<file path="src/rtl/axi_dma_pkg.sv">
// Shared types and helpers for the DMA AXI command path.
// Used by the read-command generator and its burst calculator.
package axi_dma_pkg;

    localparam logic [1:0] AXI_BURST_INCR = 2'b01;
    localparam int         PAGE_BYTES     = 4096;

    typedef enum logic [1:0] {
        IDLE  = 2'd0,
        CALC  = 2'd1,
        ADDR  = 2'd2,
        DRAIN = 2'd3
    } rd_cmd_state_t;

    function automatic int clog2(input int value);
        int r;
        r = 0;
        for (int i = 0; i < 31; i++) begin
            if ((1 << i) < value) begin
                r = i + 1;
            end
        end
        return r;
    endfunction

    function automatic logic [2:0] size_from_bytes(input int bytes);
        return 3'(clog2(bytes));
    endfunction

endpackage

</file>
<file path="src/rtl/rd_burst_calc.sv">
// Combinational burst-length limiter: min of remaining beats,
// MAX_BURST and the beats left before the next 4 KB page.
module rd_burst_calc
    import axi_dma_pkg::*;
#(
    parameter int ADDR_WIDTH = 32,
    parameter int DATA_WIDTH = 32,
    parameter int LEN_WIDTH  = 20,
    parameter int MAX_BURST  = 256
) (
    input  logic [ADDR_WIDTH-1:0] addr,
    input  logic [LEN_WIDTH-1:0]  remaining,
    output logic [LEN_WIDTH-1:0]  blen
);

    localparam int BYTES = DATA_WIDTH / 8;
    localparam int SHIFT = clog2(BYTES);
    localparam int CW    = (LEN_WIDTH > 14) ? LEN_WIDTH : 14;

    logic [12:0]   page_bytes;
    logic [12:0]   page_beats;
    logic [CW-1:0] rem_w;
    logic [CW-1:0] max_w;
    logic [CW-1:0] page_w;
    logic [CW-1:0] min_a;
    logic [CW-1:0] min_b;

    // Min-of-three in a common width wide enough for every operand.
    always_comb begin
        page_bytes = 13'(PAGE_BYTES) - {1'b0, addr[11:0]};
        page_beats = page_bytes >> SHIFT;
        rem_w      = CW'(remaining);
        max_w      = CW'(MAX_BURST);
        page_w     = CW'(page_beats);
        min_a      = (rem_w < max_w) ? rem_w : max_w;
        min_b      = (min_a < page_w) ? min_a : page_w;
        blen       = LEN_WIDTH'(min_b);
    end

endmodule

</file>
<file path="src/rtl/axi_rd_cmd_gen.sv">
// AXI4 read-address command generator: splits a DMA read into
// page-safe INCR bursts and throttles them by outstanding count.
module axi_rd_cmd_gen
    import axi_dma_pkg::*;
#(
    parameter int ADDR_WIDTH      = 32,
    parameter int DATA_WIDTH      = 32,
    parameter int LEN_WIDTH       = 20,
    parameter int MAX_BURST       = 256,
    parameter int MAX_OUTSTANDING = 8
) (
    input  logic                  clk,
    input  logic                  rst,
    input  logic                  start,
    input  logic [ADDR_WIDTH-1:0] src_addr,
    input  logic [LEN_WIDTH-1:0]  num_beats,
    output logic                  busy,
    output logic                  done,
    input  logic                  burst_done,
    output logic [ADDR_WIDTH-1:0] M_AXI_ARADDR,
    output logic [7:0]            M_AXI_ARLEN,
    output logic [2:0]            M_AXI_ARSIZE,
    output logic [1:0]            M_AXI_ARBURST,
    output logic                  M_AXI_ARVALID,
    input  logic                  M_AXI_ARREADY
);

    localparam int BYTES = DATA_WIDTH / 8;
    localparam int SHIFT = clog2(BYTES);
    localparam int OW    = clog2(MAX_OUTSTANDING + 1);

    localparam logic [OW-1:0]         OUT_MAX    = OW'(MAX_OUTSTANDING);
    localparam logic [ADDR_WIDTH-1:0] ALIGN_MASK = ADDR_WIDTH'(BYTES - 1);
    localparam logic [LEN_WIDTH-1:0]  LEN_ONE    = LEN_WIDTH'(1);

    if (MAX_BURST < 1 || MAX_BURST > 256) begin : g_bad_max_burst
        $error("axi_rd_cmd_gen: MAX_BURST must be 1..256");
    end

    if (BYTES < 1 || BYTES > 128 || (BYTES & (BYTES - 1)) != 0) begin : g_bad_bytes
        $error("axi_rd_cmd_gen: DATA_WIDTH/8 must be a power of two, 1..128");
    end

    rd_cmd_state_t         state_q;
    logic [ADDR_WIDTH-1:0] addr_q;
    logic [LEN_WIDTH-1:0]  remaining_q;
    logic [LEN_WIDTH-1:0]  blen_q;
    logic [LEN_WIDTH-1:0]  blen;
    logic [OW-1:0]         outstanding_q;
    logic                  ar_hs;
    logic                  bd_take;

    assign M_AXI_ARSIZE  = size_from_bytes(BYTES);
    assign M_AXI_ARBURST = AXI_BURST_INCR;

    assign ar_hs   = M_AXI_ARVALID & M_AXI_ARREADY;
    assign bd_take = burst_done & (outstanding_q != '0);

    rd_burst_calc #(
        .ADDR_WIDTH (ADDR_WIDTH),
        .DATA_WIDTH (DATA_WIDTH),
        .LEN_WIDTH  (LEN_WIDTH),
        .MAX_BURST  (MAX_BURST)
    ) u_calc (
        .addr      (addr_q),
        .remaining (remaining_q),
        .blen      (blen)
    );

    // Track accepted-but-uncompleted bursts; completions at zero are dropped.
    always_ff @(posedge clk) begin
        if (rst) begin
            outstanding_q <= '0;
        end else if (ar_hs && !bd_take) begin
            outstanding_q <= outstanding_q + OW'(1);
        end else if (!ar_hs && bd_take) begin
            outstanding_q <= outstanding_q - OW'(1);
        end
    end

    // Command FSM: latch request, size each burst, hold AR until accepted.
    always_ff @(posedge clk) begin
        if (rst) begin
            state_q       <= IDLE;
            addr_q        <= '0;
            remaining_q   <= '0;
            blen_q        <= '0;
            busy          <= 1'b0;
            done          <= 1'b0;
            M_AXI_ARADDR  <= '0;
            M_AXI_ARLEN   <= '0;
            M_AXI_ARVALID <= 1'b0;
        end else begin
            done <= 1'b0;
            unique case (state_q)
                IDLE: begin
                    if (start) begin
                        if (num_beats == '0) begin
                            done <= 1'b1;
                        end else begin
                            addr_q      <= src_addr & ~ALIGN_MASK;
                            remaining_q <= num_beats;
                            busy        <= 1'b1;
                            state_q     <= CALC;
                        end
                    end
                end
                CALC: begin
                    M_AXI_ARADDR <= addr_q;
                    M_AXI_ARLEN  <= 8'(blen - LEN_ONE);
                    blen_q       <= blen;
                    if (outstanding_q < OUT_MAX) begin
                        M_AXI_ARVALID <= 1'b1;
                        state_q       <= ADDR;
                    end
                end
                ADDR: begin
                    if (M_AXI_ARREADY) begin
                        M_AXI_ARVALID <= 1'b0;
                        addr_q        <= addr_q + (ADDR_WIDTH'(blen_q) << SHIFT);
                        remaining_q   <= remaining_q - blen_q;
                        if (remaining_q == blen_q) begin
                            state_q <= DRAIN;
                        end else begin
                            state_q <= CALC;
                        end
                    end
                end
                DRAIN: begin
                    if (outstanding_q == '0) begin
                        done    <= 1'b1;
                        busy    <= 1'b0;
                        state_q <= IDLE;
                    end
                end
                default: begin
                    state_q <= IDLE;
                end
            endcase
        end
    end

endmodule

</file>
<file path="config.mk">
export PLATFORM = asap7
export DESIGN_NAME = axi_rd_cmd_gen
export DESIGN_NICKNAME = d
export VERILOG_FILES = /design/src/rtl/axi_dma_pkg.sv /design/src/rtl/rd_burst_calc.sv /design/src/rtl/axi_rd_cmd_gen.sv
export SDC_FILE = /design/constraint.sdc
export NUM_CORES = 1
export LEC_CHECK = 0
export ABC_CLOCK_PERIOD_IN_PS = 370
export BUFFER_PORTS_ARGS = -buffer_cell BUFx2_ASAP7_75t_R
export CAP_MARGIN = 10
export CORE_MARGIN = 1
export CORE_UTILIZATION = 36
export CORNER = BC
export DETAILED_ROUTE_END_ITERATION = 10
export PLACE_DENSITY_LB_ADDON = 0.12
export SLEW_MARGIN = 20
export SYNTH_ARGS = -nofsm -noshare
export SYNTH_HDL_FRONTEND = slang
export SYNTH_SLANG_ARGS = --single-unit
</file>
<file path="constraint.sdc">
# times in ps, capacitances in fF
create_clock -name clk -period 370 [get_ports clk]
set_clock_uncertainty 5 [all_clocks]
set_input_delay 74 -clock clk [delete_from_list [all_inputs] [get_ports clk]]
set_output_delay 74 -clock clk [all_outputs]
set_load 2 [all_outputs]
</file>
==> results_dict.tcl, run 1 <==
set metrics [dict create \
    max_slew_margin_pct 56.57 \
    h-tree-depth 3 \
    die_area_um2 386.9 \
    max-vdd-ir-drop_mv 4.819 \
    placed_area_um2 121.0 \
    status "finished clean" \
    cts_buffers 9 \
    synth_ff_type "DFFHQNx1" \
    num_vias 8963 \
    syn_to_final_growth_pct 10.06 \
    cts-hold-fix-buffers 0 \
    regArea_um2 30.91 \
    viasPerCell 7.890 \
    netlist_area_um2 112.4 \
    multiInputGateArea_um2 70.36 \
    p_leak_uw 0.07862 \
    grt_usage_pct 9.138 \
    grt_use_m2_pct 24.61 \
    cts_setup_buffers 0 \
    insertion_delay_ps 53 \
    finalCriticalPeriod_ps 358.4 \
    row_count 65 \
    wl_per_cell_um 2.592 \
    hold_viol 0 \
    ctsResizeCount 0 \
    setup_violations 0 \
    synth_top_area_share_pct 27.50 \
    gp_congestion 0.5598 \
    synth_common_cells "106 x DFFHQNx1, 101 x INVx1, 99 x AO21x1, 77 x BUFx2, 69 x OA211x2" \
    clock-root-buffer "BUFx4" \
    fin_nets 1063 \
    hold_class "in2reg" \
    yosys.area.top_type "DFFHQNx1" \
    finalCritPeriodShare_pct 96.85 \
    synth-async-reset-ratio_pct 0 \
    antenna_cells 0 \
    grt-ovfl-total 0 \
    synth_most_common_cell "DFFHQNx1" \
    dp.final_hpwl_um 2163 \
    hold_ws_ps 33.90 \
    grt_pass1_wl_um 4402 \
    netlist_top_cells_area "DFFHQNx1 27%, AO21x1 7.7%, OA211x2 7.2%" \
    synthCells 930 \
    clkTransAtPathRegs_ps 25 \
    fmax_mhz 2791 \
    fin_util_pct 40.05 \
    cts.sinks 106 \
    post_route_cells_drive_above_1_share_pct 37.57 \
    ant_nets 0 \
    grt_use_m3_pct 15.89 \
    timing_worst_setup_path_type "reg2reg" \
    core_area_um2 309.0 \
    synth.distinct_cells 45 \
    tightestPinTransition_ps 139.0 \
    io_buffers 95 \
    setup_tns_ps 0 \
    n_fill_cell 1645 \
    drtIter0Drc 219 \
    arrival_ps 394 \
    grt_pass1_vias 7903 \
    grt_max_degree 81 \
    yosysSeqAreaShare_pct 27.50 \
    die_h_um 19.67 \
    synth.avg_cell_area_um2 0.1209 \
    maxCapViolations 0 \
    end_kind "register" \
    clockBufferDepth 2 \
    cts_tree "built" \
    ios 105 \
    cp_data_required_time_ps 406 \
    synth_warnings 1 \
    final_area_um2 123.7 \
    m4_usage_pct 2.265 \
    synth_seq_cells 106 \
    grt.busiest_layer "M2" \
    die_w_um 19.67 \
    wl_um 2944 \
    drc 0 \
    drt_pre_antenna_iters 3 \
    rsz0062_at_grt "no" \
    p_per_area_mw_per_mm2 24010 \
    critPathLaunchType "register" \
    worst-path-max-fanout 5 \
    final_max_slew_viol_count 0 \
    start_util_pct 36.39 \
]
-- worst paths after layout --
| check | startpoint | endpoint | slack (ps) | cells past startpoint |
|---|---|---|---|---|
| min reg2reg | M_AXI_ARLEN[2]$_SDFFE_PP0P_ | M_AXI_ARLEN[2]$_SDFFE_PP0P_ | 37 | 1 |
| max | addr_q[3]$_SDFFE_PP0P_ | addr_q[27]$_SDFFE_PP0P_ | 12 | 12 |
| max reg2reg | addr_q[3]$_SDFFE_PP0P_ | addr_q[27]$_SDFFE_PP0P_ | 12 | 12 |
| min | src_addr[20] | addr_q[20]$_SDFFE_PP0P_ | 34 | 3 |
-- sequential cells by signal, indices dropped and copies added (netlist names) --
name / cells
done: 1
blen_q: 9
M_AXI_ARLEN: 8
M_AXI_ARVALID: 1
remaining_q: 20
busy: 1
M_AXI_ARADDR: 30
outstanding_q: 4
addr_q: 30
state_q: 2
-- power by group --
| group | switching [uW] | total [uW] | internal, uW |
|---|---|---|---|
| sequential | 151 | 829 | 677 |
| combinational | 880 | 1790 | 907 |
| clock | 163 | 355 | 192 |
-- critical path, cell delays in order, from the launching register on --
cell and delay [ps]:
DFFHQNx1 49, INVx1 23, FAx1 25, MAJx2 28, OA221x2 26, OA222x2 23
OR3x1 20, AND3x1 19, OR4x1 39, OR5x1 38, OR3x1 22, AO21x1 16
AOI21x1 9
-- cell usage in the layout (no fill, tap or decap), types with 5 or more instances in the layout --
| master | count |
|---|---|
| AND2x2 | 37 |
| AND3x1 | 29 |
| AND4x1 | 23 |
| AND5x1 | 5 |
| AO21x1 | 99 |
| AO221x1 | 5 |
| AO22x1 | 10 |
| AO32x1 | 13 |
| AOI211x1 | 19 |
| AOI21x1 | 19 |
| AOI221x1 | 5 |
| BUFx2 | 96 |
| BUFx3 | 39 |
| BUFx4 | 9 |
| BUFx6f | 6 |
| DFFHQNx1 | 106 |
| FAx1 | 5 |
| INVx1 | 101 |
| MAJx2 | 10 |
| NAND2x1 | 67 |
| NOR2x1 | 19 |
| OA211x2 | 69 |
| OA21x2 | 34 |
| OAI21x1 | 13 |
| OR2x2 | 10 |
| OR3x1 | 38 |
| OR4x1 | 20 |
| OR5x1 | 14 |
| TIELOx1 | 5 |
| XNOR2x2 | 34 |
| XOR2x2 | 11 |
-- cell type report --
| cell class | count | area share (%) |
|---|---|---|
| clock buffer | 14 | 2.050 |
| inverter | 101 | 3.571 |
| sequential | 106 | 24.98 |
| multi-input combinational | 636 | 56.87 |
| timing repair buffer | 140 | 9.062 |
| tap | 130 | 3.064 |
| clock inverter | 2 | 0.1532 |
| tie | 7 | 0.2475 |
-- metrics by stage --
stage	power, uW	std cells	setup slack [ps]
finish	2971	1136	11.64
global route	3074	1136	4.826
CTS	2977	1136	12.11
detailed placement	2630	1120	9.398
global placement	2633	1120	9.781
floorplan	2358	935	20.95
-- routing by layer --
layer	wire, um	share of wire (%)
M2	1425	48
M3	1250	42
M4	204	6.9
M5	63	2.1
M6	0	0
M7	0	0
-- cells by family after synthesis --
| family | count (synthesis) | synth area share (%) |
|---|---|---|
| AO/OA/AOI/OAI | 300 | 30.57 |
| AND/OR/NAND/NOR | 276 | 23.48 |
| buffers and inverters | 186 | 9.883 |
| flip-flops | 106 | 27.50 |
| XOR/XNOR | 45 | 6.420 |
| adder cells (fa/ha/maj) | 15 | 2.075 |
| other | 2 | 0.07782 |
No activity file was read; power rests on OpenSTA's default activity.
==> run 2, diff against run 1 <==
- CELL_PAD_IN_SITES_DETAIL_PLACEMENT: unset -> 0
- CELL_PAD_IN_SITES_GLOBAL_PLACEMENT: unset -> 1
==> results_dict.tcl, run 2 (synthesis results as in run 1) <==
set metrics [dict create \
    grt_usage_pct 9.192 \
    ios 105 \
    finalCritPeriodShare_pct 94.60 \
    worst-path-stages 10 \
    arrival_ps 390 \
    slowest_stage "DFFHQNx1" \
    critPathBufInv 0 \
    grt_pass1_wl_um 4436 \
    viasPerCell 7.858 \
    wl_per_cell_um 2.611 \
    dp.final_hpwl_um 2205 \
    die_area_um2 386.9 \
    final_max_slew_viol_count 0 \
    maxCapViolations 0 \
    finalCriticalPeriod_ps 350.0 \
    max-vdd-ir-drop_mv 4.551 \
    drt_pre_antenna_iters 4 \
    syn_to_final_growth_pct 10.62 \
    num_vias 8950 \
    row_count 65 \
    ant_nets 0 \
    insertion_delay_ps 53 \
    final_common_cell "DFFHQNx1" \
    rsz0062_at_grt "no" \
    antenna_cells 0 \
    drtIter0Drc 191 \
    worstRegToRegCells 10 \
    fmax_mhz 2857 \
    grt_pass1_vias 7778 \
    hold_depth 3 \
    hold_class "in2reg" \
    critical_path.top_delay_family "simple AND/OR/NAND/NOR gates" \
    crit_chain "AND5x2, AND3x1, AND3x1, OR5x1, AO211x2, AO221x1, AND4x1, OA211x2, AND5x1, AO211x2" \
    timing_worst_setup_path_type "reg2reg" \
    wl_um 2974 \
    io_buffers 95 \
    setup_tns_ps 0 \
    critPathLaunchType "register" \
    max_slew_margin_pct 46.19 \
    cts_buffers 9 \
    ctsResizeCount 0 \
    core_area_um2 309.0 \
    cp_data_required_time_ps 410 \
    fin_nets 1067 \
    grt_max_degree 81 \
    p_leak_uw 0.07874 \
    p_total_uw 2968 \
    tightestPinTransition_ps 172.2 \
    status "finished clean" \
    die_w_um 19.67 \
    cts-hold-fix-buffers 0 \
    drc 0 \
    n_fill_cell 1594 \
    clkTransAtPathRegs_ps 29 \
    start_util_pct 36.39 \
    grt-ovfl-total 0 \
    setup_violations 0 \
    post_route_cells_drive_above_1_share_pct 37.76 \
    die_h_um 19.67 \
    h-tree-depth 3 \
    final_cell_mix "106 x DFFHQNx1, 101 x INVx1, 99 x AO21x1" \
    end_kind "register" \
    p_per_area_mw_per_mm2 23870 \
    clock-root-buffer "BUFx4" \
    cts.sinks 106 \
    clockBufferDepth 2 \
    worst-path-max-fanout 7 \
    hold_viol 0 \
    gp_congestion 0.5632 \
    cts_setup_buffers 0 \
    top_regs "M_AXI_ARADDR: 30 flops, addr_q: 30 flops, remaining_q: 20 flops" \
    cts_tree "built" \
    slowest_delay_ps 54 \
]
## run 2: changes by cell type in the layout (fill, tap and decap cells not counted)
cell / previous run / this run
INVx5: 0 / 1
INVx3: 1 / 0
INVx6: 1 / 0
BUFx2: 96 / 95
CKINVDCx5p33: 0 / 1
CKINVDCx6p67: 0 / 1
BUFx12: 1 / 0
BUFx3: 39 / 43
## run 2: power by group
part	total (uW)	internal, uW	switching (uW)
Sequential	823	677	146
Clock	345	175	170
Combinational	1800	915	886
## run 2: path summary, 6_finish.rpt
kind,slack (ps),start,to
max,20,remaining_q[16]$_SDFFE_PP0P_,M_AXI_ARLEN[7]$_SDFFE_PP0P_
min,32,src_addr[20],addr_q[20]$_SDFFE_PP0P_
max reg2reg,20,remaining_q[16]$_SDFFE_PP0P_,M_AXI_ARLEN[7]$_SDFFE_PP0P_
min reg2reg,37,M_AXI_ARLEN[2]$_SDFFE_PP0P_,M_AXI_ARLEN[2]$_SDFFE_PP0P_
## run 2: area by class of cell
class / count / area [um2] / area share [%]
Timing Repair Buffer: 144 / 11.56 / 9.298
Clock buffer: 12 / 2.231 / 1.794
Sequential cell: 106 / 30.91 / 24.86
Tie cell: 7 / 0.3062 / 0.2462
Tap cell: 130 / 3.791 / 3.048
Multi-Input combinational cell: 636 / 70.36 / 56.58
Inverter: 101 / 4.418 / 3.553
Clock inverter: 3 / 0.7727 / 0.6214
## run 2: worst min-delay path, cell delays in order
cell and delay [ps]:
BUFx2 11, OAI21x1 9, AOI221x1 10
## run 2: routing by layer
metal / routed length (um) / GRT usage, % / up-vias
M1: - / - / 3433
M3: 1284 / 16.19 / 399
M7: 0 / 0 / -
M2: 1436 / 25.09 / 5064
M6: 0 / 0 / 0
M5: 53 / 1.658 / 0
M4: 200 / 1.921 / 54
## run 2: per-stage QoR
step	area, um2	hold slack [ps]	instances	worst slack, ps	utilization, %
after floorplan	112.6	34.10	935	20.95	-
after global placement	121.3	36.26	1124	12.37	39.28
after detailed placement	121.3	35.98	1124	11.87	39.28
after CTS	124.4	31.02	1139	20.62	40.25
after global routing	124.4	30.59	1139	11.15	40.25
final	124.4	32.18	1139	19.98	40.25
==> run 3, diff against run 2 <==
==> constraint.sdc (replaced) <==
# times in ps, capacitances in fF
create_clock -name clk -period 370 [get_ports clk]
set_clock_uncertainty 5 [all_clocks]
set_input_delay 111 -clock clk [delete_from_list [all_inputs] [get_ports clk]]
set_output_delay 111 -clock clk [all_outputs]
set_load 2 [all_outputs]
==> results_dict.tcl, run 3 (synthesis results as in run 1) <==
set metrics [dict create \
    placed_area_um2 122.8 \
    cp_common_cell "AO211x2" \
    grt_pass1_wl_um 4468 \
    cts_buffers 9 \
    finalCriticalPeriod_ps 347.1 \
    rsz0062_at_grt "no" \
    timing_worst_setup_path_type "reg2reg" \
    p_total_uw 2929 \
    hold_viol 0 \
    insertion_delay_ps 52 \
    dp.final_hpwl_um 2210 \
    top_regs "M_AXI_ARADDR: 30 flops, addr_q: 30 flops, remaining_q: 20 flops" \
    setup_violations 0 \
    fin_nets 1082 \
    worst-path-max-fanout 10 \
    status "finished clean" \
    hold_class "reg2reg" \
    grt_pass1_vias 8125 \
    antenna_cells 0 \
    p_per_area_mw_per_mm2 23490 \
    ant_nets 0 \
    switchingPower_uw 1193 \
    grt_usage_pct 9.266 \
    finalCritPeriodShare_pct 93.82 \
    clkTransAtPathRegs_ps 24 \
    start_util_pct 36.39 \
    cp_data_required_time_ps 409 \
    h-tree-depth 3 \
    grt-ovfl-total 0 \
    grt_max_degree 81 \
    hold_depth 1 \
    max_slew_margin_pct 54.02 \
    wl_per_cell_um 2.577 \
    final_max_slew_viol_count 0 \
    cts_tree "built" \
    p_leak_uw 0.07909 \
    syn_to_final_growth_pct 10.93 \
    crit_chain "BUFx3, AND5x2, AND3x1, AND2x4, MAJx2, AO211x2, AO221x1, AND4x1, OA211x2, AND5x1, AO211x2" \
    arrival_ps 386 \
    worstRegToRegCells 11 \
    slowest_delay_ps 47 \
    final_area_um2 124.7 \
    final_cell_mix "106 x DFFHQNx1, 101 x INVx1, 99 x AO21x1" \
    fmax_mhz 2881 \
    drc 0 \
    post_route_cells_drive_above_1_share_pct 38.67 \
    row_count 65 \
    die_w_um 19.67 \
    die_area_um2 386.9 \
    critPathLaunchType "register" \
    max-vdd-ir-drop_mv 4.037 \
    die_h_um 19.67 \
    wl_um 2974 \
    maxCapViolations 0 \
    viasPerCell 7.689 \
    drtIter0Drc 170 \
    clock-root-buffer "BUFx4" \
    core_area_um2 309.0 \
    p_seq_share_pct 28.4 \
    ctsResizeCount 0 \
    num_vias 8873 \
    gp_congestion 0.5582 \
    drt_pre_antenna_iters 4 \
    cts-hold-fix-buffers 0 \
    final_common_cell "DFFHQNx1" \
    end_kind "register" \
    fin_util_pct 40.36 \
    io_buffers 95 \
    swShare_pct 40.72 \
    pwr-share-clk_pct 9.5 \
    intPower_uw 1736 \
    hold_ws_ps 36.79 \
    clockBufferDepth 2 \
    ios 105 \
    cts_setup_buffers 0 \
    tightestPinTransition_ps 147.1 \
    pwr-share-comb_pct 62.1 \
    slowest_stage "DFFHQNx1" \
    cts.sinks 106 \
]
[run 3: cell types whose count changed in the layout (fill, tap and decap cells not counted)]
cell / change
BUFx3: +13
BUFx6f: +2
INVx3: +3
CKINVDCx5p33: -1
BUFx12: +1
BUFx4f: +1
CKINVDCx6p67: -1
BUFx24: -2
INVx5: -1
[run 3: cell type report]
type,count,area [um2]
clock buffers,12,1.706
clock inverters,3,0.2187
fillers,1699,184.2
inverters,101,4.418
multi-input cells,636,70.36
flip-flops and latches,106,30.91
well taps,130,3.791
tie cells,7,0.3062
repair buffers,159,12.99
[run 3: routing by layer]
layer | track usage (%) | vias up | wire (um)
M1 | - | 3463 | -
M2 | 24.89 | 4990 | 1462
M3 | 16.48 | 368 | 1279
M4 | 2.174 | 52 | 181
M5 | 1.669 | 0 | 50
M6 | 0 | 0 | 0
M7 | 0 | - | 0
[run 3: worst paths after layout]
check | slack, ps | end | startpoint
worst max register to register | 23 | M_AXI_ARLEN[7]$_SDFFE_PP0P_ | addr_q[2]$_SDFFE_PP0P_
worst max-delay path | 23 | M_AXI_ARLEN[7]$_SDFFE_PP0P_ | addr_q[2]$_SDFFE_PP0P_
worst min-delay path | 37 | M_AXI_ARLEN[2]$_SDFFE_PP0P_ | M_AXI_ARLEN[2]$_SDFFE_PP0P_
worst min register to register | 37 | M_AXI_ARLEN[2]$_SDFFE_PP0P_ | M_AXI_ARLEN[2]$_SDFFE_PP0P_
[run 3: per-stage QoR]
stage | std cells | TNS [ps] | worst slack, ps
4_1_cts | 1154 | 0 | 22.76
3_5_place_dp | 1139 | -366.6 | -15.82
5_1_grt | 1154 | 0 | 12.66
2_1_floorplan | 935 | -24.11 | -4.940
6_report | 1154 | 0 | 22.87
3_3_place_gp | 1139 | -384.7 | -15.42
[run 3: critical path: cells and delay by family, from the launching register on]
family,cells,cell delay [ps]
and+or+nand+nor,5,144
AOI/OAI and AO/OA,4,96
buffers and inverters,1,22
adders and majority gates,1,20
DFF,1,47
[run 3: power by group through the flow]
stage	logic (uW)	clock network (uW)	registers, uW
after floorplan	1560	0	797
after global placement	1820	0	851
after detailed placement	1820	0	851
after CTS	1830	282	832
after global routing	1900	293	843
final	1820	279	832
